===== src/rtl/cpu_pkg.sv =====
// ============================================================================
// Module : cpu_pkg
// Brief  : Shared widths, bubble word and fetch-state encoding for the CPU core.
// Rev    : 1.0
// ============================================================================
`default_nettype none

package cpu_pkg;
    localparam int                      PC_WIDTH    = 10;
    localparam int                      INSTR_WIDTH = 32;
    localparam logic [PC_WIDTH-1:0]     RESET_PC    = 10'd0;
    localparam logic [INSTR_WIDTH-1:0]  NOP         = 32'h0;

    typedef enum logic {
        ST_BOOT = 1'b0,
        ST_RUN  = 1'b1
    } fetch_state_t;
endpackage

`default_nettype wire


===== src/rtl/mux2x1.sv =====
// ============================================================================
// Module : mux2x1
// Brief  : Library 2:1 multiplexer.
// Rev    : 1.0
// ============================================================================
`default_nettype none

module mux2x1 #(
    parameter int WIDTH = 1
) (
    input  logic [WIDTH-1:0] i_d0,
    input  logic [WIDTH-1:0] i_d1,
    input  logic             i_sel,
    output logic [WIDTH-1:0] o_y
);
    assign o_y = i_sel ? i_d1 : i_d0;
endmodule

`default_nettype wire


===== src/rtl/mux4x1.sv =====
// ============================================================================
// Module : mux4x1
// Brief  : Library 4:1 multiplexer.
// Rev    : 1.0
// ============================================================================
`default_nettype none

module mux4x1 #(
    parameter int WIDTH = 1
) (
    input  logic [WIDTH-1:0] i_d0,
    input  logic [WIDTH-1:0] i_d1,
    input  logic [WIDTH-1:0] i_d2,
    input  logic [WIDTH-1:0] i_d3,
    input  logic [1:0]       i_sel,
    output logic [WIDTH-1:0] o_y
);
    always_comb begin
        o_y = i_d0;
        case (i_sel)
            2'd0: o_y = i_d0;
            2'd1: o_y = i_d1;
            2'd2: o_y = i_d2;
            2'd3: o_y = i_d3;
            default: o_y = i_d0;
        endcase
    end
endmodule

`default_nettype wire


===== src/rtl/next_pc_sel.sv =====
// ============================================================================
// Module : next_pc_sel
// Brief  : Priority select of the next fetch address (stall > jr > jump > branch > +1).
// Rev    : 1.0
// ============================================================================
`default_nettype none

module next_pc_sel
    import cpu_pkg::*;
#(
    parameter int W = cpu_pkg::PC_WIDTH
) (
    input  logic         i_stall,
    input  logic         i_jr,
    input  logic         i_jump,
    input  logic         i_pcsrc,
    input  logic [W-1:0] i_pc_q,
    input  logic [W-1:0] i_branch_target,
    input  logic [W-1:0] i_jaddress,
    input  logic [W-1:0] i_jr_target,
    output logic [W-1:0] o_pc_plus1,
    output logic [W-1:0] o_pc_next,
    output logic         o_redirect
);
    logic [1:0]   w_flow_sel;
    logic [W-1:0] w_flow_pc;

    // Wraps modulo 2^W by construction of the W-bit sum.
    assign o_pc_plus1 = i_pc_q + {{(W-1){1'b0}}, 1'b1};

    always_comb begin
        w_flow_sel = 2'd0;
        if (i_jr)
            w_flow_sel = 2'd3;
        else if (i_jump)
            w_flow_sel = 2'd2;
        else if (i_pcsrc)
            w_flow_sel = 2'd1;
    end

    mux4x1 #(.WIDTH(W)) u_flow_mux (
        .i_d0  (o_pc_plus1),
        .i_d1  (i_branch_target),
        .i_d2  (i_jaddress),
        .i_d3  (i_jr_target),
        .i_sel (w_flow_sel),
        .o_y   (w_flow_pc)
    );

    mux2x1 #(.WIDTH(W)) u_stall_mux (
        .i_d0  (w_flow_pc),
        .i_d1  (i_pc_q),
        .i_sel (i_stall),
        .o_y   (o_pc_next)
    );

    assign o_redirect = ~i_stall & (i_jr | i_jump | i_pcsrc);
endmodule

`default_nettype wire


===== src/rtl/fetch_stage.sv =====
// ============================================================================
// Module : fetch_stage
// Brief  : Instruction-fetch stage with PC, boot FSM and IF/ID pipeline register.
// Rev    : 1.0
// ============================================================================
`default_nettype none

module fetch_stage
    import cpu_pkg::*;
#(
    parameter int                           PC_WIDTH    = cpu_pkg::PC_WIDTH,
    parameter int                           INSTR_WIDTH = cpu_pkg::INSTR_WIDTH,
    parameter logic [PC_WIDTH-1:0]          RESET_PC    = cpu_pkg::RESET_PC,
    parameter logic [INSTR_WIDTH-1:0]       NOP         = cpu_pkg::NOP
) (
    input  logic                    clk,
    input  logic                    rst,
    input  logic                    stall,
    input  logic                    PCSrc,
    input  logic [PC_WIDTH-1:0]     branchTarget,
    input  logic                    jump,
    input  logic [PC_WIDTH-1:0]     jaddress,
    input  logic                    jr,
    input  logic [PC_WIDTH-1:0]     jrTarget,
    output logic [PC_WIDTH-1:0]     imem_addr,
    input  logic [INSTR_WIDTH-1:0]  imem_data,
    output logic [INSTR_WIDTH-1:0]  instruction_ID,
    output logic [PC_WIDTH-1:0]     PCPlus1_ID,
    output logic                    valid_ID
);
    fetch_state_t           r_state;
    fetch_state_t           w_state_d;
    logic                   w_boot;
    logic [PC_WIDTH-1:0]    r_pc_q;
    logic [PC_WIDTH-1:0]    w_pc_plus1;
    logic [PC_WIDTH-1:0]    w_pc_run;
    logic [PC_WIDTH-1:0]    w_pc_next;
    logic                   w_redirect;

    next_pc_sel #(.W(PC_WIDTH)) u_next_pc_sel (
        .i_stall         (stall),
        .i_jr            (jr),
        .i_jump          (jump),
        .i_pcsrc         (PCSrc),
        .i_pc_q          (r_pc_q),
        .i_branch_target (branchTarget),
        .i_jaddress      (jaddress),
        .i_jr_target     (jrTarget),
        .o_pc_plus1      (w_pc_plus1),
        .o_pc_next       (w_pc_run),
        .o_redirect      (w_redirect)
    );

    always_ff @(posedge clk or negedge rst) begin
        if (!rst)
            r_state <= ST_BOOT;
        else
            r_state <= w_state_d;
    end

    always_comb begin
        w_state_d = r_state;
        w_boot    = 1'b0;
        case (r_state)
            ST_BOOT: begin
                w_boot    = 1'b1;
                w_state_d = ST_RUN;
            end
            ST_RUN:  w_state_d = ST_RUN;
            default: w_state_d = ST_BOOT;
        endcase
    end

    // BOOT overrides every control input, which also covers the held-in-reset case.
    assign w_pc_next = w_boot ? RESET_PC : w_pc_run;
    assign imem_addr = w_pc_next;

    always_ff @(posedge clk or negedge rst) begin
        if (!rst)
            r_pc_q <= RESET_PC;
        else
            r_pc_q <= w_pc_next;
    end

    always_ff @(posedge clk or negedge rst) begin
        if (!rst) begin
            instruction_ID <= NOP;
            PCPlus1_ID     <= '0;
            valid_ID       <= 1'b0;
        end else if (w_boot || w_redirect) begin
            instruction_ID <= NOP;
            PCPlus1_ID     <= '0;
            valid_ID       <= 1'b0;
        end else if (!stall) begin
            instruction_ID <= imem_data;
            PCPlus1_ID     <= w_pc_plus1;
            valid_ID       <= 1'b1;
        end
    end
endmodule

`default_nettype wire


===== config.mk =====
export PLATFORM = ihp-sg13g2
export DESIGN_NAME = fetch_stage
export DESIGN_NICKNAME = d
export VERILOG_FILES = /design/src/rtl/cpu_pkg.sv /design/src/rtl/mux2x1.sv /design/src/rtl/mux4x1.sv /design/src/rtl/next_pc_sel.sv /design/src/rtl/fetch_stage.sv
export SDC_FILE = /design/constraint.sdc
export NUM_CORES = 1
export LEC_CHECK = 0
export BUFFER_PORTS_ARGS = -buffer_cell sg13g2_buf_2
export CORE_AREA = 18 18 118 121
export DETAILED_ROUTE_END_ITERATION = 6
export DIE_AREA = 0 0 136 139
export PLACE_DENSITY = 0.81
export SLEW_MARGIN = 20
export SYNTH_ARGS = -nofsm -noshare
export SYNTH_HDL_FRONTEND = slang
export SYNTH_SLANG_ARGS = --single-unit

===== constraint.sdc =====
create_clock -name clk -period 2.6 [get_ports clk]
set_input_delay 0 -clock clk [delete_from_list [all_inputs] [get_ports clk]]
set_output_delay 0 -clock clk [all_outputs]
set_load 0.05 [all_outputs]

==> results.md, run 1 <==
* Metal4 wire len at 268 um
* DR top layer: Metal4
* Slew margin rel. at between 80 and 90%
* First-pass GRT wire length at roughly 19000 um
* Internal at 1.361 mW
* Maxcap violations at 0
* Mapped cell area at 0.004863 mm^2
* Row Count at 27
* Wire length on Metal2 at between 7000 and 8000 um
* Startpoint Class: flip-flop
* Switching power total at 0.2888 mW
* Post-synthesis sequential area ratio at between 50% and 60%
* Initial Util at about 48%
* Fin Setup TNS at 0 ns
* PwrDens at between 200 and 300 mW/mm^2
* Initial antenna violation count at 0
* Largest net degree at the start of global routing at 9
* Routability cong. at about 0.54
* Gr ovfl total at 0
* Top-area cell type share of the netlist area at a little over half
* Iteration count of the initial detailed-routing pass at 4
* Post-synth net total at 363
* Final Max Slew Viols at 0
* CTS tree: built
* Post-CTS setup buffers at 0
* Critical Path End: imem_addr[8]
* Via count at about 2600
* Leading area contributor after synthesis: dfrbpq_1
* Util after Layout at between 60% and 70%
* Synth-to-layout area growth at 35.30%
* Capturing point of the worst reg2reg path: PCPlus1_ID[8]$_DFFE_PN0P_
* Yosys Warn Count at 1
* Fraction of layout cells with a size suffix above 1 at between 20 and 30%
* Tcrit/Tclk final at approximately three fifths
* Mean post-synth cell area at 16.48 um^2
* Skew final at roughly 0.0048 ns
* RSZ-0062 raised after global routing: no
* H-tree levels at 3
* Gate power share at 11.9%
* #FFs+latches synth at between 50 and 60
* Net Sw Frac at about 18%
* Final Total Pwr at approximately 1.7 mW
* Total die area at about 0.019 mm^2
* Cell variety after synth at 28
* Clock share of power at a little under a fifth
* Nets at approximately 540
* Maximum vdd drop at 2.927 mV
* Fin. Hold Viols at 0
* R2r startpoint: r_pc_q[1]$_DFF_PN0_
* Num ports at ~120
* Die width at 136 um
* ANT nets after route at 0
* Crit path launch: r_pc_q[1]$_DFF_PN0_
* Clk root buf: buf_4
* LEAKAGE at ~270 nW
* Routed length on Metal3 at 5006 um
* Vias per inst at ~5.6
* Clock Pin Slew Worst Setup and Hold Paths at ~0.05 ns
* Final wirelength at 12300 um
* Tot GR Track Use at 8.967%
* Clock latency on the worst-skew pair at between 0.2 and 0.25 ns
* Status: finished, final reports clean
* CP max FO at 7
* Dpl ws at 1.309 ns
* DRC errors left at 0
* Setup violations, final at 0
* Avg WL per Cell at 26.29 um
* Vias in the first global route at between 2000 and 3000
* Pins over their fanout limit at 0
* Worst Path Arrival at around 1.5 ns
* Well Taps at 0
* Ant. Diodes at 0
* Worst R2R Setup Slack at about 1.3 ns
* CP endpoint kind: primary output
* Final WS setup at 1.063 ns
* CTS max path bufs at 2
* Port Buffers at 120
* Die Height at about 140 um
* Fin crit period at around 1.5 ns
* Design area at between 0.006 and 0.007 mm^2
* FMAX at 650.7 MHz
* Largest cells by area after synthesis: dfrbpq_1 (54%), o21ai_1 (9.7%), nand2_1 (7.5%)
* HPWL after detailed placement at approximately 9000 um
* Reg2Reg Depth at 4
* Initial DRC count at around 240
* Sequential Power Share at a little over two thirds
* Num CTS Buffers at 9
* Post-DP Area at a little under 0.006 mm^2
* Worst Max-Slew Pin Slew at around 0.31 ns
* Clock sink count at 54
* Core area at between 0.01 and 0.015 mm^2
* Req. time, crit path at roughly 2.6 ns
* Crit path kind: flip-flop to primary output
* Hold Crit Class: primary input to flip-flop
* Cells after synthesis at 295
==> power groups by stage <==
stage,Clock (mW),Combinational (mW),Sequential [mW]
floorplan,0,0.0826,1.18
global placement,0,0.161,1.17
detailed placement,0,0.163,1.17
CTS,0.305,0.194,1.15
global route,0.333,0.213,1.16
finish,0.298,0.197,1.16
==> Yosys cell counts, drive strengths merged <==
cell type / number
nand2: 51
and2: 3
o21ai: 52
a21o: 10
inv: 38
nor2: 10
and3: 3
a21oi: 12
dfrbpq: 54
tiehi: 1
a221oi: 13
nand4: 2
nand3: 6
or3: 1
nand2b: 1
nand3b: 3
nor2b: 2
nor4: 3
nor3: 4
and4: 1
xnor2: 7
buf: 18
==> logic make-up (layout without fill, tap and decap cells) <==
family | count (synthesis) | in the layout | synth area share, %
AND/OR/NAND/NOR | 90 | 90 | 15.56
AO/OA/AOI/OAI | 87 | 87 | 18.43
other | 1 | 1 | 0.1493
XOR/XNOR | 7 | 7 | 2.090
flip-flops | 54 | 54 | 54.40
buffers and inverters | 56 | 229 | 9.366
==> metal layers <==
metal,vias up,global-route usage [%]
Metal1,1376,-
Metal2,1194,24.27
Metal3,66,12.67
Metal4,0,0.07253
Metal5,-,0
==> placed cells by master, fill, tap and decap left out, drive strengths merged, types with 2 or more instances in the layout <==
| cell type | netlist | final |
|---|---|---|
| a221oi | 13 | 13 |
| nor4 | 3 | 3 |
| inv | 38 | 40 |
| a21o | 10 | 10 |
| dfrbpq | 54 | 54 |
| and3 | 3 | 3 |
| nand3 | 6 | 6 |
| xnor2 | 7 | 7 |
| nor2 | 10 | 10 |
| a21oi | 12 | 12 |
| o21ai | 52 | 52 |
| nand2 | 51 | 51 |
| buf | 18 | 156 |
| nor2b | 2 | 2 |
| and2 | 3 | 3 |
| nor3 | 4 | 4 |
| nand3b | 3 | 3 |
| nand4 | 2 | 2 |
| dlygate4sd3 | 0 | 33 |
==> critical path: stages (launching register included) <==
cell and delay [ns]:
dfrbpq_1 0.27, nand4_1 0.31, nor4_1 0.30, nor4_1 0.09, nor3_1 0.14, buf_2 0.19
==> sequential cells by signal, indices dropped and copies added (netlist names) <==
register	flops
r_pc_q	10
r_state	1
PCPlus1_ID	10
valid_ID	1
instruction_ID	32
==> worst min-delay path by stage <==
stage	from	slack, ns	end	cells past startpoint
2_1_floorplan	rst	0.1	PCPlus1_ID[0]$_DFFE_PN0P_	0
3_3_place_gp	imem_data[18]	0.17	instruction_ID[18]$_DFFE_PN0P_	3
3_5_place_dp	imem_data[21]	0.18	instruction_ID[21]$_DFFE_PN0P_	3
4_1_cts	rst	0.005	instruction_ID[0]$_DFFE_PN0P_	1
5_1_grt	stall	0.007	r_pc_q[5]$_DFF_PN0_	2
6_report	stall	0.01	r_pc_q[5]$_DFF_PN0_	2
==> timing repair <==
action	in CTS	in global routing
endpoints found under the hold margin	32	2
resized for setup	0	0
hold buffers	32	1
==> stage by stage <==
stage | hold WS (ns) | std cells
3_5_place_dp | 0.1770 | 424
2_1_floorplan | 0.09701 | 295
4_1_cts | 0.005232 | 467
6_report | 0.01214 | 468
3_3_place_gp | 0.1732 | 424
5_1_grt | 0.006876 | 468
==> layout make-up <==
class | count | area (um^2)
Clock buffer | 9 | 130.6
Fill cell | 501 | 3562
Multi-Input combinational cell | 184 | 1755
Clock inverter | 2 | 10.89
Timing Repair Buffer | 180 | 1823
Inverter | 38 | 206.8
Sequential cell | 54 | 2645
Tie cell | 1 | 7.258
Note: power is estimated with default switching activity, not from simulation.
==> run 2, diff against run 1 <==
CORE_AREA = 18 18 119 122   (was 18 18 118 121)
DIE_AREA = 0 0 137 140   (was 0 0 136 139)
PLACE_DENSITY = 0.8   (was 0.81)
clock period = 1.5 ns   (was 2.6 ns; I/O delays follow)
==> results.md, run 2 (synthesis results as in run 1) <==
* Post-DP Area at 0.005955 mm^2 (was 0.005899 mm^2)
* Largest net degree at the start of global routing at 9 (unchanged)
* R2r startpoint: r_state$_DFF_PN0_ (was r_pc_q[1]$_DFF_PN0_)
* Iteration count of the initial detailed-routing pass at 4 (unchanged)
* Tcrit/Tclk final at 91.25%
* CTS max path bufs at 2 (unchanged)
* Total die area at 0.01918 mm^2 (was 0.01890 mm^2)
* Num ports at 121 (unchanged)
* Biggest regs: instruction_ID: 32 flops, PCPlus1_ID: 10 flops, r_pc_q: 10 flops (unchanged)
* Routability cong. at 0.5535 (was 0.5366)
* Area occupied by multi-input gates at 0.001773 mm^2 (was 0.001755 mm^2)
* First-pass GRT wire length at 19400 um (was 19080 um)
* Tot GR Track Use at 8.946% (was 8.967%)
* Worst Hold End: r_pc_q[6]$_DFF_PN0_ (was r_pc_q[5]$_DFF_PN0_)
* CP endpoint kind: primary output (unchanged)
* Fin. Hold Viols at 0 (unchanged)
* Nets at 541 (was 536)
* Max reg flops at 32 (unchanged)
* Crit path kind: flip-flop to primary output (unchanged)
* Initial antenna violation count at 0 (unchanged)
* Initial DRC count at 172 (was 241)
* Sequential Area at 0.002647 mm^2 (was 0.002645 mm^2)
* Design area at 0.006710 mm^2 (was 0.006579 mm^2)
* Core area at 0.01024 mm^2 (was 0.01014 mm^2)
* Num CTS Buffers at 9 (unchanged)
* LEAKAGE at 259.8 nW (was 268.3 nW)
* Reg with most FFs: instruction_ID (unchanged)
* Slew margin rel. at 84.56% (was 87.57%)
* Worst Max-Slew Pin Slew at 0.3872 ns (was 0.3116 ns)
* Fin crit period at between 1 and 1.5 ns
* Leading cell types in the layout, fill and taps excluded: buf_2 (124), dfrbpq_1 (53), o21ai_1 (52) (was buf_2 (120), dfrbpq_1 (54), o21ai_1 (52))
* Vias in the first global route at 2830 (was 2749)
* Pins over their fanout limit at 0 (unchanged)
* ANT nets after route at 0 (unchanged)
* WHS Path Cells at 3 (was 2)
* Clock sink count at 54 (unchanged)
* Worst R2R Setup Slack at 0.34 ns (was 1.32 ns)
* Maxcap violations at 0 (unchanged)
* Status: finished, final reports clean (unchanged)
* Setup violations, final at 0 (unchanged)
* Hold Crit Class: primary input to flip-flop (unchanged)
* Capturing point of the worst reg2reg path: instruction_ID[30]$_DFFE_PN0P_ (was PCPlus1_ID[8]$_DFFE_PN0P_)
* Maximum vdd drop at 3.346 mV (was 2.927 mV)
* Hold WS at 0.01974 ns (was 0.01214 ns)
* Fillers at 548 (was 501)
* HPWL after detailed placement at 9364 um (was 9212 um)
* RSZ-0062 raised after global routing: yes (was no)
* Port Buffers at 120 (unchanged)
* Via count at 2714 (was 2636)
* Worst Path Arrival at 1.37 ns (was 1.54 ns)
* Vias per inst at 5.678 (was 5.632)
* PwrDens at 435.0 mW/mm^2 (was 250.8 mW/mm^2)
* Ant. Diodes at 0 (unchanged)
* Initial Util at 47.49% (was 47.95%)
* Clock latency on the worst-skew pair at 0.23 ns (about the same)
* FMAX at ~730 MHz
* Clk root buf: buf_4 (unchanged)
* Skew final at 0.007780 ns (was 0.004792 ns)
* DRC errors left at 0 (unchanged)
* Die width at 137 um (was 136 um)
* CTS tree: built (unchanged)
* CP max FO at 7 (unchanged)
* Startpoint Class: flip-flop (unchanged)
* Die Height at 140 um (was 139 um)
* Final Max Slew Viols at 0 (unchanged)
* Clock Pin Slew Worst Setup and Hold Paths at 0.05 ns (about the same)
* Reg2Reg Depth at 5 (was 4)
* H-tree levels at 3 (unchanged)
* Final wirelength at 12230 um (was 12300 um)
* Fraction of layout cells with a size suffix above 1 at 29.50% (was 27.99%)
* Synth-to-layout area growth at 37.99% (was 35.30%)
* Avg WL per Cell at 25.58 um (was 26.29 um)
* Fin Setup TNS at 0 ns (unchanged)
* Gr ovfl total at 0 (unchanged)
* Hold Startpoint: branchTarget[6] (was stall)
* Req. time, crit path at 1.50 ns (was 2.60 ns)
* Well Taps at 0 (unchanged)
* Row Count at 27 (unchanged)
* Commonest non-fill, non-tap cell in the layout: buf_2 (unchanged)
run 2: layer usage:
metal   global-route usage, %  wire (um)  vias up
Metal3                  12.68       5034       60
Metal4                 0.1236        370        0
Metal5                      0          0        -
Metal1                      -          -     1395
Metal2                  24.72       6820     1259
run 2: power by group:
| part | internal [mW] | switching (mW) | total, mW |
|---|---|---|---|
| clock | 0.263 | 0.308 | 0.571 |
| combinational | 0.159 | 0.189 | 0.348 |
| sequential | 1.98 | 0.0208 | 2.00 |
run 2: what timing repair did:
action,CTS,global route
endpoints found under the hold margin,36,0
setup endpoints to repair,1,1
pin swaps,1,0
hold buffers,34,0
resized for setup,0,0
setup buffers,2,0
run 2: critical path, cell delays in order (launching register included):
cell	delay, ns
dfrbpq_1	0.28
nand2_1	0.21
nor2_1	0.16
a21oi_1	0.10
a221oi_1	0.18
buf_2	0.20
run 2: layout make-up:
class / instances / area share (%)
Sequential cell: 54 / 39.45
Timing Repair Buffer: 185 / 28.29
Clock buffer: 14 / 2.488
Inverter: 38 / 3.083
Tie cell: 1 / 0.1082
Clock inverter: 2 / 0.1622
Multi-Input combinational cell: 184 / 26.42
run 2: worst max path at each step:
stage,start,endpoint,slack [ns],cells after the start
2_1_floorplan,r_pc_q[0]$_DFF_PN0_,r_pc_q[7]$_DFF_PN0_,-0.11,5
3_3_place_gp,r_pc_q[1]$_DFF_PN0_,imem_addr[8],0.30,5
3_5_place_dp,r_pc_q[1]$_DFF_PN0_,imem_addr[8],0.23,5
4_1_cts,r_pc_q[1]$_DFF_PN0_,imem_addr[8],0.11,6
5_1_grt,r_pc_q[1]$_DFF_PN0_,imem_addr[8],-0.006,6
6_report,r_pc_q[4]$_DFF_PN0_,imem_addr[9],0.13,5
run 2: stage by stage:
step                cells  setup slack, ns  total power [mW]  utilization [%]
floorplan             295          -0.1140             2.194                -
global placement      426           0.3023             2.312            58.16
detailed placement    426           0.2319             2.321            58.16
CTS                   478           0.1069             2.936            65.53
global route          478        -0.005811             3.029            65.53
finish                478           0.1313             2.919            65.53
==> run 3, diff against run 2 <==
CORE_AREA = 18 18 118 121   (was 18 18 119 122)
DIE_AREA = 0 0 136 139   (was 0 0 137 140)
PLACE_DENSITY = 0.81   (was 0.8)
clock period = 1.6 ns   (was 1.5 ns; I/O delays follow)
==> results.md, run 3 (synthesis results as in run 1) <==
* Well Taps at 0 (unchanged)
* Sequential Area at 0.002645 mm^2 (was 0.002647 mm^2)
* Gr ovfl total at 0 (unchanged)
* First-pass GRT wire length at 18250 um (was 19400 um)
* Via count at 2696 (was 2714)
* Crit path kind: flip-flop to primary output (unchanged)
* Vias in the first global route at 2797 (was 2830)
* Maxcap violations at 0 (unchanged)
* Skew final at 0.006237 ns (was 0.007780 ns)
* Tcrit/Tclk final at a little over nine tenths
* Clock latency on the worst-skew pair at 0.23 ns (about the same)
* Fraction of layout cells with a size suffix above 1 at 29.11% (was 29.50%)
* Initial DRC count at 242 (was 172)
* Pins over their fanout limit at 0 (unchanged)
* Avg WL per Cell at 24.85 um (was 25.58 um)
* Maximum vdd drop at 7.286 mV (was 3.346 mV)
* Final Max Slew Viols at 0 (unchanged)
* Clock sink count at 54 (unchanged)
* CP max FO at 7 (unchanged)
* Setup violations, final at 0 (unchanged)
* Slowest cell on crit path: and4_2 (was dfrbpq_1)
* Post-DP Area at 0.005949 mm^2 (was 0.005955 mm^2)
* Fin Setup TNS at 0 ns (unchanged)
* Clk root buf: buf_4 (unchanged)
* Num CTS Buffers at 9 (unchanged)
* Routed length on Metal3 at 4829 um (was 5034 um)
* Crit-path max cell delay at 0.25 ns (was 0.28 ns)
* Final Total Pwr at 2.693 mW (was 2.919 mW)
* Nets at 542 (was 541)
* DRC errors left at 0 (unchanged)
* Reg with most FFs: instruction_ID (unchanged)
* PwrDens at 403.8 mW/mm^2 (was 435.0 mW/mm^2)
* Commonest non-fill, non-tap cell in the layout: buf_2 (unchanged)
* Fin crit period at 1.512 ns
* Ant. Diodes at 0 (unchanged)
* Iteration count of the initial detailed-routing pass at 4 (unchanged)
* ANT nets after route at 0 (unchanged)
* HPWL after detailed placement at 9211 um (was 9364 um)
* Hold Crit Class: primary input to async pin (was primary input to flip-flop)
* CP top delay family: simple AND/OR/NAND/NOR gates (unchanged)
* Biggest regs: instruction_ID: 32 flops, PCPlus1_ID: 10 flops, r_pc_q: 10 flops (unchanged)
* FMAX at about 660 MHz
* Critical-path cell list: buf_2 > and4_2 > and3_1 > o21ai_1 > a221oi_1 > buf_4 (was nand2_1 > nor2_1 > a21oi_1 > a221oi_1 > buf_2)
* Max reg flops at 32 (unchanged)
* Num ports at 121 (unchanged)
* Initial Util at 47.95% (was 47.49%)
* Leading cell types in the layout, fill and taps excluded: buf_2 (122), dfrbpq_1 (54), o21ai_1 (52) (was buf_2 (124), dfrbpq_1 (53), o21ai_1 (52))
* Metal4 wire len at 398 um (was 370 um)
* Row Count at 27 (unchanged)
* Worst Max-Slew Pin Slew at 0.3616 ns (was 0.3872 ns)
* Fin. Hold Viols at 0 (unchanged)
* Wire length on Metal2 at 6552 um (was 6820 um)
* Die Height at 139 um (was 140 um)
* Design area at 0.006670 mm^2 (was 0.006710 mm^2)
* Largest net degree at the start of global routing at 9 (unchanged)
* CP Buf/Inv Count at 2 (was 1)
* Vias per inst at 5.688 (was 5.678)
* Fillers at 530 (was 548)
* LEAKAGE at 257.1 nW (was 259.8 nW)
* Final wirelength at 11780 um (was 12230 um)
* Tot GR Track Use at 8.612% (was 8.946%)
* Req. time, crit path at 1.60 ns (was 1.50 ns)
* Startpoint Class: flip-flop (unchanged)
* Slew margin rel. at 85.58% (was 84.56%)
* Initial antenna violation count at 0 (unchanged)
* H-tree levels at 3 (unchanged)
* Port Buffers at 120 (unchanged)
* Die width at 136 um (was 137 um)
* Area occupied by multi-input gates at 0.001774 mm^2 (was 0.001773 mm^2)
* Total die area at 0.01890 mm^2 (was 0.01918 mm^2)
* CTS max path bufs at 2 (unchanged)
* CP endpoint kind: primary output (unchanged)
* Routability cong. at 0.5807 (was 0.5535)
* Clock Pin Slew Worst Setup and Hold Paths at 0.05 ns (about the same)
* Worst Path Arrival at 1.51 ns (was 1.37 ns)
* Core area at 0.01014 mm^2 (was 0.01024 mm^2)
* Synth-to-layout area growth at 37.16% (was 37.99%)
* CTS tree: built (unchanged)
* Status: finished, final reports clean (unchanged)
run 3: timing repair:
| action | in CTS | in global routing |
|---|---|---|
| setup endpoints to repair | 0 | 4 |
| gates resized for setup | 0 | 3 |
| hold buffers | 34 | 0 |
| setup buffers | 0 | 1 |
| endpoints found under the hold margin | 34 | 0 |
run 3: worst register-to-register path, stage delays in order (launching register included):
cell,delay [ns]
dfrbpq_1,0.21
inv_1,0.11
nor2_1,0.31
buf_2,0.18
buf_1,0.16
nand2_1,0.09
o21ai_1,0.06
run 3: power by group:
group          internal (mW)  switching [mW]  total [mW]
clock                  0.211           0.281       0.492
sequential              1.86          0.0200        1.88
combinational          0.149           0.176       0.325
total                   2.22           0.477        2.69
run 3: per-layer routing:
layer   GRT usage, %  share of wire (%)  vias up
Metal1             -                  -     1388
Metal2         22.75                 56     1246
Metal3         12.34                 41       62
Metal4        0.4110                3.4        0
Metal5             0                  0        -
run 3: layout make-up:
| type | instances | area share [%] |
|---|---|---|
| sequential | 54 | 39.66 |
| timing repair buffer | 186 | 28.40 |
| multi-input combinational | 184 | 26.61 |
| inverter | 38 | 3.101 |
| clock buffer | 9 | 1.959 |
| clock inverter | 2 | 0.1632 |
| tie | 1 | 0.1088 |
run 3: path summary, 6_finish.rpt:
path,start,end,slack [ns],depth (start not counted)
setup / recovery,r_pc_q[0]$_DFF_PN0_,imem_addr[5],0.09,6
hold / removal,rst,r_pc_q[6]$_DFF_PN0_,0.02,1
setup reg to reg,r_state$_DFF_PN0_,instruction_ID[6]$_DFFE_PN0P_,0.35,6
hold reg to reg,instruction_ID[2]$_DFFE_PN0P_,instruction_ID[2]$_DFFE_PN0P_,0.29,2
max in group asynchronous,rst,instruction_ID[4]$_DFFE_PN0P_,1.05,3
min in group clk,branchTarget[6],r_pc_q[6]$_DFF_PN0_,0.02,3
run 3: through the flow:
step	setup slack, ns	util, %	std cells	hold slack [ns]
2_1_floorplan	-0.04220	-	295	0.09701
3_3_place_gp	0.4067	58.60	427	0.1739
3_5_place_dp	0.3213	58.67	428	0.1761
4_1_cts	0.06601	65.54	473	0.006578
5_1_grt	-0.01038	65.77	474	0.002715
6_report	0.08794	65.77	474	0.01555
